<file path="src/rtl/inst_fetch_queue.sv">
// inst_fetch_queue
//   Instruction fetch unit with a DEPTH-entry decoupling queue. Keeps one
//   request outstanding to the instruction cache, buffers returned
//   {address, instruction} pairs and presents the queue head to the decoder.
//   A ROB redirect empties the queue and restarts fetch at the new PC.
//
// Ports
//   clk_in, rst_in          clock, synchronous active-high reset
//   rdy_in                  global ready; low freezes all state
//   rob_clear_up/next_pc    redirect pulse and target
//   pc, start_fetch         registered fetch address and request level
//   fetch_ready, inst,      cache response strobe and payload
//   inst_addr
//   pc_predictor_next_pc    predicted successor of the returning instruction
//   start_decode,           queue head valid and contents (0 when empty)
//   inst_out, inst_addr_out
//   issue_signal            decoder consumed the head
//   overflow_err            sticky: response arrived while full with no pop
module inst_fetch_queue #(
  parameter int DEPTH = 4,
  parameter int XLEN = 32,
  parameter logic [XLEN-1:0] RESET_PC = '0
) (
  input  logic            clk_in,
  input  logic            rst_in,
  input  logic            rdy_in,
  input  logic            rob_clear_up,
  input  logic [XLEN-1:0] rob_next_pc,
  output logic [XLEN-1:0] pc,
  output logic            start_fetch,
  input  logic            fetch_ready,
  input  logic [XLEN-1:0] inst,
  input  logic [XLEN-1:0] inst_addr,
  input  logic [XLEN-1:0] pc_predictor_next_pc,
  output logic            start_decode,
  output logic [XLEN-1:0] inst_addr_out,
  output logic [XLEN-1:0] inst_out,
  input  logic            issue_signal,
  output logic            overflow_err
);

  localparam int AW = $clog2(DEPTH);
  localparam int CW = AW + 1;
  localparam logic [CW-1:0] FULL_CNT = CW'(DEPTH);

  logic [XLEN-1:0] r_addr_q [DEPTH];
  logic [XLEN-1:0] r_inst_q [DEPTH];
  logic [AW-1:0]   r_head;
  logic [AW-1:0]   r_tail;
  logic [CW-1:0]   r_count;
  logic [XLEN-1:0] r_pc;
  logic            r_start_fetch;
  logic            r_overflow;

  logic            w_full;
  logic            w_empty;
  logic            w_pop;
  logic            w_push;
  logic            w_drop;
  logic [CW-1:0]   w_count_next;

  assign w_full  = (r_count == FULL_CNT);
  assign w_empty = (r_count == '0);
  assign w_pop   = issue_signal && !w_empty;
  // A pop in the same cycle frees the slot, so a push into a full queue is legal then.
  assign w_push  = fetch_ready && (!w_full || w_pop);
  assign w_drop  = fetch_ready && w_full && !w_pop;

  always_comb begin
    w_count_next = r_count;
    if (w_push && !w_pop) begin
      w_count_next = r_count + CW'(1);
    end else if (w_pop && !w_push) begin
      w_count_next = r_count - CW'(1);
    end
  end

  always_ff @(posedge clk_in) begin
    if (rst_in) begin
      r_head        <= '0;
      r_tail        <= '0;
      r_count       <= '0;
      r_pc          <= RESET_PC;
      r_start_fetch <= 1'b1;
      r_overflow    <= 1'b0;
    end else if (rdy_in) begin
      if (rob_clear_up) begin
        // The cache is flushed by the same pulse, so any response this cycle is stale.
        r_head        <= '0;
        r_tail        <= '0;
        r_count       <= '0;
        r_pc          <= rob_next_pc;
        r_start_fetch <= 1'b1;
      end else begin
        if (w_push) begin
          r_tail <= r_tail + AW'(1);
          r_pc   <= pc_predictor_next_pc;
        end
        if (w_pop) begin
          r_head <= r_head + AW'(1);
        end
        if (w_drop) begin
          r_overflow <= 1'b1;
        end
        r_count       <= w_count_next;
        r_start_fetch <= (w_count_next < FULL_CNT);
      end
    end
  end

  // Entry storage needs no reset: contents are only visible while count > 0.
  always_ff @(posedge clk_in) begin
    if (!rst_in && rdy_in && !rob_clear_up && w_push) begin
      r_addr_q[r_tail] <= inst_addr;
      r_inst_q[r_tail] <= inst;
    end
  end

  assign pc            = r_pc;
  assign start_fetch   = r_start_fetch;
  assign overflow_err  = r_overflow;
  assign start_decode  = !w_empty;
  assign inst_addr_out = w_empty ? '0 : r_addr_q[r_head];
  assign inst_out      = w_empty ? '0 : r_inst_q[r_head];

endmodule

</file>
<file path="config.mk">
export PLATFORM = asap7
export DESIGN_NAME = inst_fetch_queue
export DESIGN_NICKNAME = d
export VERILOG_FILES = /design/src/rtl/inst_fetch_queue.sv
export SDC_FILE = /design/constraint.sdc
export NUM_CORES = 1
export LEC_CHECK = 0
export BUFFER_PORTS_ARGS = -buffer_cell BUFx2_ASAP7_75t_R
export CAP_MARGIN = 30
export CORE_ASPECT_RATIO = 1.4
export CORE_MARGIN = 1
export CORE_UTILIZATION = 25
export CORNER = TC
export CTS_CLUSTER_SIZE = 10
export DETAILED_ROUTE_END_ITERATION = 16
export PLACE_DENSITY_LB_ADDON = 0.3
export REMOVE_ABC_BUFFERS = 1
export SYNTH_ARGS = -nofsm -noshare
export SYNTH_HDL_FRONTEND = slang
export SYNTH_SLANG_ARGS = --single-unit
</file>
<file path="constraint.sdc">
# times in ps, capacitances in fF
create_clock -name clk_in -period 361 [get_ports clk_in]
set_clock_uncertainty 5 [all_clocks]
set_input_delay 18.05 -clock clk_in [delete_from_list [all_inputs] [get_ports clk_in]]
set_output_delay 18.05 -clock clk_in [all_outputs]
set_load 5 [all_outputs]
</file>
Yosys cells after proc, flatten, opt, wreduce, memory -nomap -nowiden
Memory sizes are Yosys's and may differ from the RTL's. A register that Yosys moved wholly into a read port is not among the register bits.
Index checks and enable logic that the tools add are counted.

word-level totals
  register bits = 41
  bits in writable memories = 256
  bits of input ports = 134
  output and inout port bits = 99
  logic and storage cells = 55
  memories = 2

memory list
  memory    depth  bits a word  rd ports  clocked after memory_dff  write ports  RTL line  RTL
  r_addr_q  4      32           1         1                         1            46        logic [XLEN-1:0] r_addr_q [DEPTH];
  r_inst_q  4      32           1         1                         1            47        logic [XLEN-1:0] r_inst_q [DEPTH];

cells by class
  add/sub/neg operators = 4
  $lt $le $gt $ge = 1
  equality and inequality tests = 1
  multiplexer cells = 18
  bitwise operators = 1
  reduce and logical (&&, ||, !) cells = 22

operators with widths
  kind                   number
  $mux W32               4
  $mux W2                8
  $logic_and A1 B1 Y1    9
  $mux W3                3
  $logic_not A1 Y1       6
  $add A2 B1 Y2 const B  2
  $reduce_and A2 Y1      2
  $reduce_bool A2 Y1     2
  $add A3 B1 Y3 const B  1
  $eq A3 B3 Y1 const B   1
  $logic_not A3 Y1       1
  $lt A3 B3 Y1 const B   1
  $mux W1                3
  $reduce_and A3 Y1      1
  $sub A3 B1 Y3 const B  1
  $logic_or A1 B1 Y1     1
  $not A1 Y1             1

Logic depth before layout (Yosys ltp)
Gate-level depths: netlist of run 1.

  depth in word-level cells = 11
  gate-level depth with buffers = 8

Worst setup path before layout of run 1
Ideal clock, no wire load.

  kind = flip-flop to flip-flop
  start point = register r_count[0]
  end point = memory r_addr_q[2][11]
  arrival time = 236.6 ps
  data required time = 338.0 ps
  slack = 101.4 ps
  cell stages (with the launch flop) = 8
  path buffers = 3
  clock period less this slack = 259.6 ps
  cells stage by stage = DFFHQNx1 -> BUFx2 -> NAND2x2 -> OA21x2 -> AND4x1 -> BUFx3 -> BUFx2 -> OA21x2

on the way
  cells in the longest elaborated chain, start to end = 8
  elaborated cells between the ends (all ways) = 10
  those cells by class = eq/ne (1); mux (2); reduce/logical (7)

RTL lines
  element                            RTL line  RTL
  start: declaration                 50        logic [CW-1:0] r_count;
  start signal: assignment           105       r_count <= w_count_next;
  $logic_not A3 Y1                   63        assign w_empty = (r_count == '0);
  $logic_not A1 Y1                   64        assign w_pop = issue_signal && !w_empty;
  $logic_and A1 B1 Y1                64
  $logic_or A1 B1 Y1 (*)             66        assign w_push = fetch_ready && (!w_full || w_pop);
  $logic_and A1 B1 Y1 (*)            66
  $logic_and A1 B1 Y1 (*)            113       if (!rst_in && rdy_in && !rob_clear_up && w_push) begin
  $mux W1 (*)                        113
  $mux W1 (implied by the code) (*)  114       r_addr_q[r_tail] <= inst_addr;
  end: declaration                   46

Every way passes the cells marked *; elsewhere a longest branch is shown, timed or not.

==> run_results.csv, run 1 <==
group,metric,value,unit
worst_setup_path,critPathSlowestCell,"DFFHQNx3",
timing,slew_viol_final,0,
worst_setup_path,path_cells,"BUFx6f, BUFx6f, BUFx12f, NAND2x1, OA211x2, OA21x2, BUFx4f",
synthesis,syn_area_per_cell,0.121,sq um
worst_setup_path,endpoint_kind,"primary output",
synthesis,ys_warn_count,1,
floorplan,start_util,25.3,%
worst_setup_path,crit_buf_inv,4,
timing,worst_slew_pin_slew,175,ps
clock_network,clk_latency,90,ps
synthesis,synth_comb_area_leader,"compound AO/OA/AOI/OAI gates",
cells_and_area,diodes,0,
timing,slew-limit-headroom,45.2,%
power,switchingPower,0.000708,W
timing,fmax,2.82,GHz
timing,setup_viol,0,
synthesis,synth-seq-cells,299,
timing,period_share,98.4,%
cells_and_area,final_nets,2523,
drt,vias,19010,
run,drv_cap,0,
floorplan,die_area,1010,sq um
timing,period_needed,355,ps
synthesis,synth.distinct_cells,29,
worst_hold_path,hold_path.class,"input pin to flip-flop",
synthesis,synth-xor-area-share,0.0728,%
timing,rsz0062_at_grt,"yes",
power,p_per_area,9750,nW/um^2
drt,drtAntennaViolNets,0,
worst_setup_path,critPathLaunchType,"flip-flop",
global_routing,grt_max_degree,96,
place,numPortBuffers,232,
cells_and_area,final_util,33.0,%
worst_setup_path,crit_type,"flip-flop to primary output",
power,p_sw_share,25.2,%
worst_setup_path,worst_ep_required_time,338,ps
clock_network,clk_pin_slew,11,ps
global_routing,grt_pass1_vias,17774,
timing,timing.hold.ws,10.9,ps
cells_and_area,multi_input_area,106,sq um
power,share_comb_of_total_power,18.4,%
clock_network,cts_made_buffers,35,
power,pwr-share-clk,38.4,%
drt,wl_per_cell,2.50,microns
power,seqPwrFrac,43.2,%
place,gp_congestion,0.538,
synthesis,synth-simple-area-share,19.8,%
floorplan,io_pins,233,
synthesis,synth_compound_area_share,27.6,%
floorplan,rows,129,
worst_setup_path,max_stage_delay,79,ps
cells_and_area,drive_gt1_share,47.4,%
floorplan,core,873,sq um
global_routing,grt-ovfl-total,0,
drt,vias_per_cell,7.16,
power,p_total,0.00281,W
clock_network,cts_root_buf,"BUFx8",
worst_setup_path,cp.arrival,332,ps
worst_setup_path,critical-path-top-delay-family,"buffers and inverters",
drt,drtIter0Drc,293,
synthesis,synthAdderAreaFrac,0,%
synthesis,ys_seq_area_share,39.6,%
cells_and_area,area_growth,30.5,%
place,dp_hpwl,3.72,mm
run_status,run_status,"finished, final reports clean",
global_routing,grtUsageTotal,7.61,%
synthesis,syn-cell-area,220,sq um
floorplan,dieWidth,27.1,microns
clock_network,cts_sinks,299,
global_routing,grt_pass1_wl,9.79,mm
drt,dr.pass1.iters,4,
worst_setup_path,cpMostUsedCell,"BUFx6f",
floorplan,die_y,37.1,microns
power,peakVddDrop,0.00412,V
clock_network,htree_levels,2,
drt,drc,0,
timing,finalHoldViolations,0,
clock_network,cts_buffer_depth,3,
clock_network,cts_tree,"done",
cells_and_area,fill_cells,3979,
power,internal-power,0.00210,W
power,power.leakage,300,nW
cells_and_area,regArea,87.3,sq um
worst_setup_path,cp_max_fo,10,
drt,wl,6.62,mm
synthesis,synthCells,1816,
## state kept, by name (all words and copies together), names as in the netlist, named ones only
signal        cells
r_head            2
overflow_err      1
pc               32
start_fetch       1
r_inst_q        128
r_tail            2
r_count           3
r_addr_q        128
## synth_stat cells, drive strengths merged
cell,number,share of area [%]
OR5,2,0.11
OAI21,3,0.16
AND2,39,1.5
AO22,1,0.060
NAND3,1,0.073
AO32,1,0.053
AOI221,1,0.093
BUF,191,7.0
AOI21,36,1.9
AND4,194,9.0
NAND2,131,5.2
AO21,196,7.8
AND5,1,0.053
NOR2,7,0.28
AOI211,32,2.5
AND3,7,0.28
OA211,163,8.6
OR2,2,0.079
OR4,67,3.1
INV,302,6.0
OR3,2,0.079
XNOR2,1,0.073
DFFHQN,299,40
OA31,1,0.099
OA21,136,6.3
## cells in the final DEF, fill, tap and decap left out, types with 13 or more instances in the layout
cell type,Yosys,layout
BUFx2,148,587
INVx1,302,300
DFFHQNx1,299,294
AO21x1,196,196
AND4x1,194,194
OA211x2,163,163
OA21x2,136,136
NAND2x1,130,115
OR4x1,67,67
BUFx3,37,56
BUFx6f,2,48
AND2x2,39,39
AOI21x1,36,36
BUFx16f,0,36
AOI211x1,32,32
BUFx4f,0,20
NAND2x2,1,16
BUFx12f,4,13
## what timing repair did
item | 4_1_cts | 5_1_grt
resized for setup | 82 | 128
hold endpoints to repair | 299 | 0
hold buffers | 412 | 0
pin swaps | 10 | 29
setup buffers | 2 | 9
endpoints found under the setup margin | 63 | 78
cloned | 1 | 14
## cell type report
cell class	instances	area share, %
repair buffers	727	21.7
flip-flops and latches	299	30.3
inverters	302	4.60
clock buffers	44	4.05
well taps	258	2.61
multi-input cells	1024	36.7
## worst register-to-register path, stage by stage (launching register included)
cell	delay [ps]
DFFHQNx2	71
BUFx6f	27
NAND2x2	17
OA21x2	39
BUFx6f	31
AND4x1	104
BUFx2	20
AO21x1	16
## kinds of logic after synthesis
group                     count (synthesis)
DFF                                     299
buffers and inverters                   493
AOI/OAI and AO/OA                       570
and+or+nand+nor                         453
xor gates and xnor gates                  1
## power groups by stage
stage	Sequential [W]	Clock, W	Combinational (W)
floorplan	0.00123	0	0.000324
global placement	0.00123	0	0.000431
detailed placement	0.00123	0	0.000434
CTS	0.00121	0.00109	0.000510
global route	0.00122	0.00112	0.000543
finish	0.00121	0.00108	0.000517
## worst paths after layout
path	start	to	slack, ps	cells after the start
max	flip-flop	inst_out[28]	6	7
min reg2reg	overflow_err	overflow_err	50	1
max reg2reg	r_count[1]	r_addr_q[0][11]	11	7
min	issue_signal	start_fetch	11	5
## routing by layer
layer | GRT usage (%) | wire [microns] | part of all wire (%)
M2 | 17.3 | 2570 | 39
M3 | 15.6 | 3230 | 49
M4 | 2.59 | 668 | 10
M5 | 1.50 | 156 | 2.4
M6 | 0 | 0 | 0
M7 | 0 | 0 | 0
## per-stage QoR
stage	TNS (ps)	instances	setup slack, ps	area (sq um)
finish	0	2654	5.80	288
global placement	0	2172	56.9	236
floorplan	-172078	1625	-680	205
global route	-203	2654	-9.41	288
detailed placement	0	2172	50.8	236
CTS	-56.9	2631	-4.14	281
Power figures use the tool's default switching activity.
==> run 2: changes to the inputs <==
- CORE_UTILIZATION: 25 -> 32
- SLEW_MARGIN: default -> 20
==> run 2 against run 1 <==
  * Largest cell class unchanged
  * The run now ends with negative setup slack unresolved
  * Critical endpoint is now inst_out[14]
  * Final cell count down 2.8%
  * Non-clock buffer count down 44
  * First-iteration DRC count up 12%
  * Core utilization up 7.9 points
  * Count of clock-buffer cells in the layout down 1
==> run_results.csv, run 2 (synthesis gave the netlist of run 1 again) <==
group,metric,value,unit
cells_and_area,final_cell_mix,"612 x BUFx2, 300 x INVx1, 295 x DFFHQNx1",
drt,wl_per_cell,2.41,microns
clock_network,cts_sinks,299,
worst_setup_path,rr_startpoint,"r_count[0]",
timing,timing.hold.ws,12.8,ps
power,pwr-share-clk,38.3,%
place,placed_area,234,sq um
cells_and_area,fin_area,279,sq um
timing,finalHoldViolations,0,
global_routing,grt_max_degree,115,
timing,slew-limit-headroom,23.9,%
power,power.leakage,278,nW
worst_setup_path,crit_type,"flip-flop to primary output",
cells_and_area,mostFrequentLayoutCell,"BUFx2",
worst_setup_path,cp.arrival,352,ps
worst_setup_path,r2r-end,"r_inst_q[1][3]",
power,internal-power,0.00209,W
clock_network,cts_made_buffers,35,
power,seqPwrFrac,43.6,%
timing,fin_setup_tns,-98.0,ps
drt,wl,6.21,mm
worst_setup_path,rrSetupSlack,-7,ps
power,switchingPower,0.000698,W
place,numPortBuffers,232,
floorplan,die_y,33.1,microns
place,pre_cts_ws,53.5,ps
drt,dr.pass1.iters,4,
drt,drc,0,
power,p_per_area,9990,nW/um^2
floorplan,core,681,sq um
place,dp_hpwl,3.36,mm
worst_hold_path,hold_path.class,"input pin to flip-flop",
cells_and_area,final_nets,2479,
run_status,run_status,"finished with violations",
power,peakVddDrop,0.00377,V
cells_and_area,fill_cells,3221,
drt,drtAntennaViolNets,0,
cells_and_area,drive_gt1_share,46.5,%
clock_network,cts_buffer_depth,3,
timing,setup_ws,-13.7,ps
worst_hold_path,min_delay_path_depth,5,
power,p_sw_share,25.1,%
cells_and_area,diodes,0,
floorplan,dieWidth,24.2,microns
worst_setup_path,critPathLaunchType,"flip-flop",
global_routing,grtUsageTotal,9.13,%
drt,drtIter0Drc,329,
drt,vias,18803,
clock_network,clk_latency,89,ps
floorplan,io_pins,233,
global_routing,grt_pass1_vias,17673,
timing,slew_viol_final,0,
worst_setup_path,ff2ff_path_depth,6,
timing,worst_slew_pin_slew,244,ps
place,gp_congestion,0.542,
clock_network,cts_tree,"done",
power,share_comb_of_total_power,18.1,%
global_routing,grt-ovfl-total,0,
floorplan,die_area,799,sq um
worst_setup_path,worst_ep_required_time,338,ps
worst_setup_path,cp_max_fo,44,
power,p_total,0.00279,W
worst_setup_path,endpoint_kind,"primary output",
timing,fmax,2.67,GHz
timing,setup_viol,18,
timing,rsz0062_at_grt,"yes",
cells_and_area,area_growth,26.5,%
floorplan,start_util,32.3,%
floorplan,rows,114,
global_routing,grt_pass1_wl,9.37,mm
worst_hold_path,hp-start,"issue_signal",
run_status,violations,"negative setup slack",
timing,period_needed,375,ps
clock_network,cts_root_buf,"BUFx8",
timing,period_share,104,%
clock_network,clk_pin_slew,11,ps
drt,vias_per_cell,7.29,
run,drv_cap,0,
clock_network,htree_levels,2,
==> run 2: cell types whose count changed in the layout (fill, tap and decap cells not counted), moves of 3 or more <==
cell | before | now
BUFx4f | 20 | 2
NAND2x2 | 16 | 19
BUFx2 | 587 | 612
BUFx10 | 3 | 6
BUFx6f | 48 | 29
BUFx3 | 56 | 35
NAND2x1 | 115 | 112
BUFx12f | 13 | 0
==> run 2: area by class of cell <==
class / instances / area (sq um) / area share [%]
sequential: 299 / 87.3 / 31.3
tap: 228 / 6.65 / 2.38
multi-input combinational: 1024 / 106 / 37.9
clock buffer: 43 / 11.6 / 4.15
timing repair buffer: 683 / 54.4 / 19.5
inverter: 302 / 13.2 / 4.75
==> run 2: metal layers <==
metal | global-route usage [%] | wire length, microns | vias to the layer above
M4 | 2.87 | 672 | 135
M5 | 1.54 | 133 | 2
M1 | - | - | 7329
M6 | 0 | 0 | 0
M3 | 19.3 | 3060 | 1231
M2 | 20.5 | 2350 | 10106
M7 | 0 | 0 | -
==> run 2: what timing repair did <==
| action | 4_1_cts | 5_1_grt |
|---|---|---|
| cloned | 2 | 1 |
| pin swaps | 0 | 59 |
| hold endpoints to repair | 298 | 0 |
| setup buffers | 2 | 3 |
| resized for setup | 13 | 82 |
| hold buffers | 400 | 0 |
| endpoints found under the setup margin | 64 | 78 |
==> run 2: worst max-delay path by stage <==
stage,start,endpoint,cells after the start,slack [ps]
after CTS,r_count[0],inst_addr_out[2],4,3
final,flip-flop,inst_out[14],5,-14
after floorplan,flip-flop,inst_addr_out[0],2,-680
after global placement,r_count[1],r_inst_q[2][31],5,54
after detailed placement,r_count[1],r_addr_q[2][24],5,54
after global routing,flip-flop,inst_addr_out[9],6,-20
==> run 2: power by group through the flow <==
stage	combinational (W)	clock, W	sequential, W
floorplan	0.000324	0	0.00123
global placement	0.000425	0	0.00123
detailed placement	0.000427	0	0.00123
CTS	0.000496	0.00108	0.00121
global route	0.000530	0.00111	0.00122
finish	0.000505	0.00107	0.00121
==> run 2: critical path, stage by stage, from the launching register on <==
cell and delay [ps]:
DFFHQNx3 72, BUFx6f 27, BUFx16f 25, OA211x2 50, OA21x2 24, BUFx2 27
==> run 2: stage by stage <==
stage	instances	util (%)
2_1_floorplan	1625	-
3_3_place_gp	2128	34.3
3_5_place_dp	2128	34.3
4_1_cts	2575	40.5
5_1_grt	2579	40.9
6_report	2579	40.9
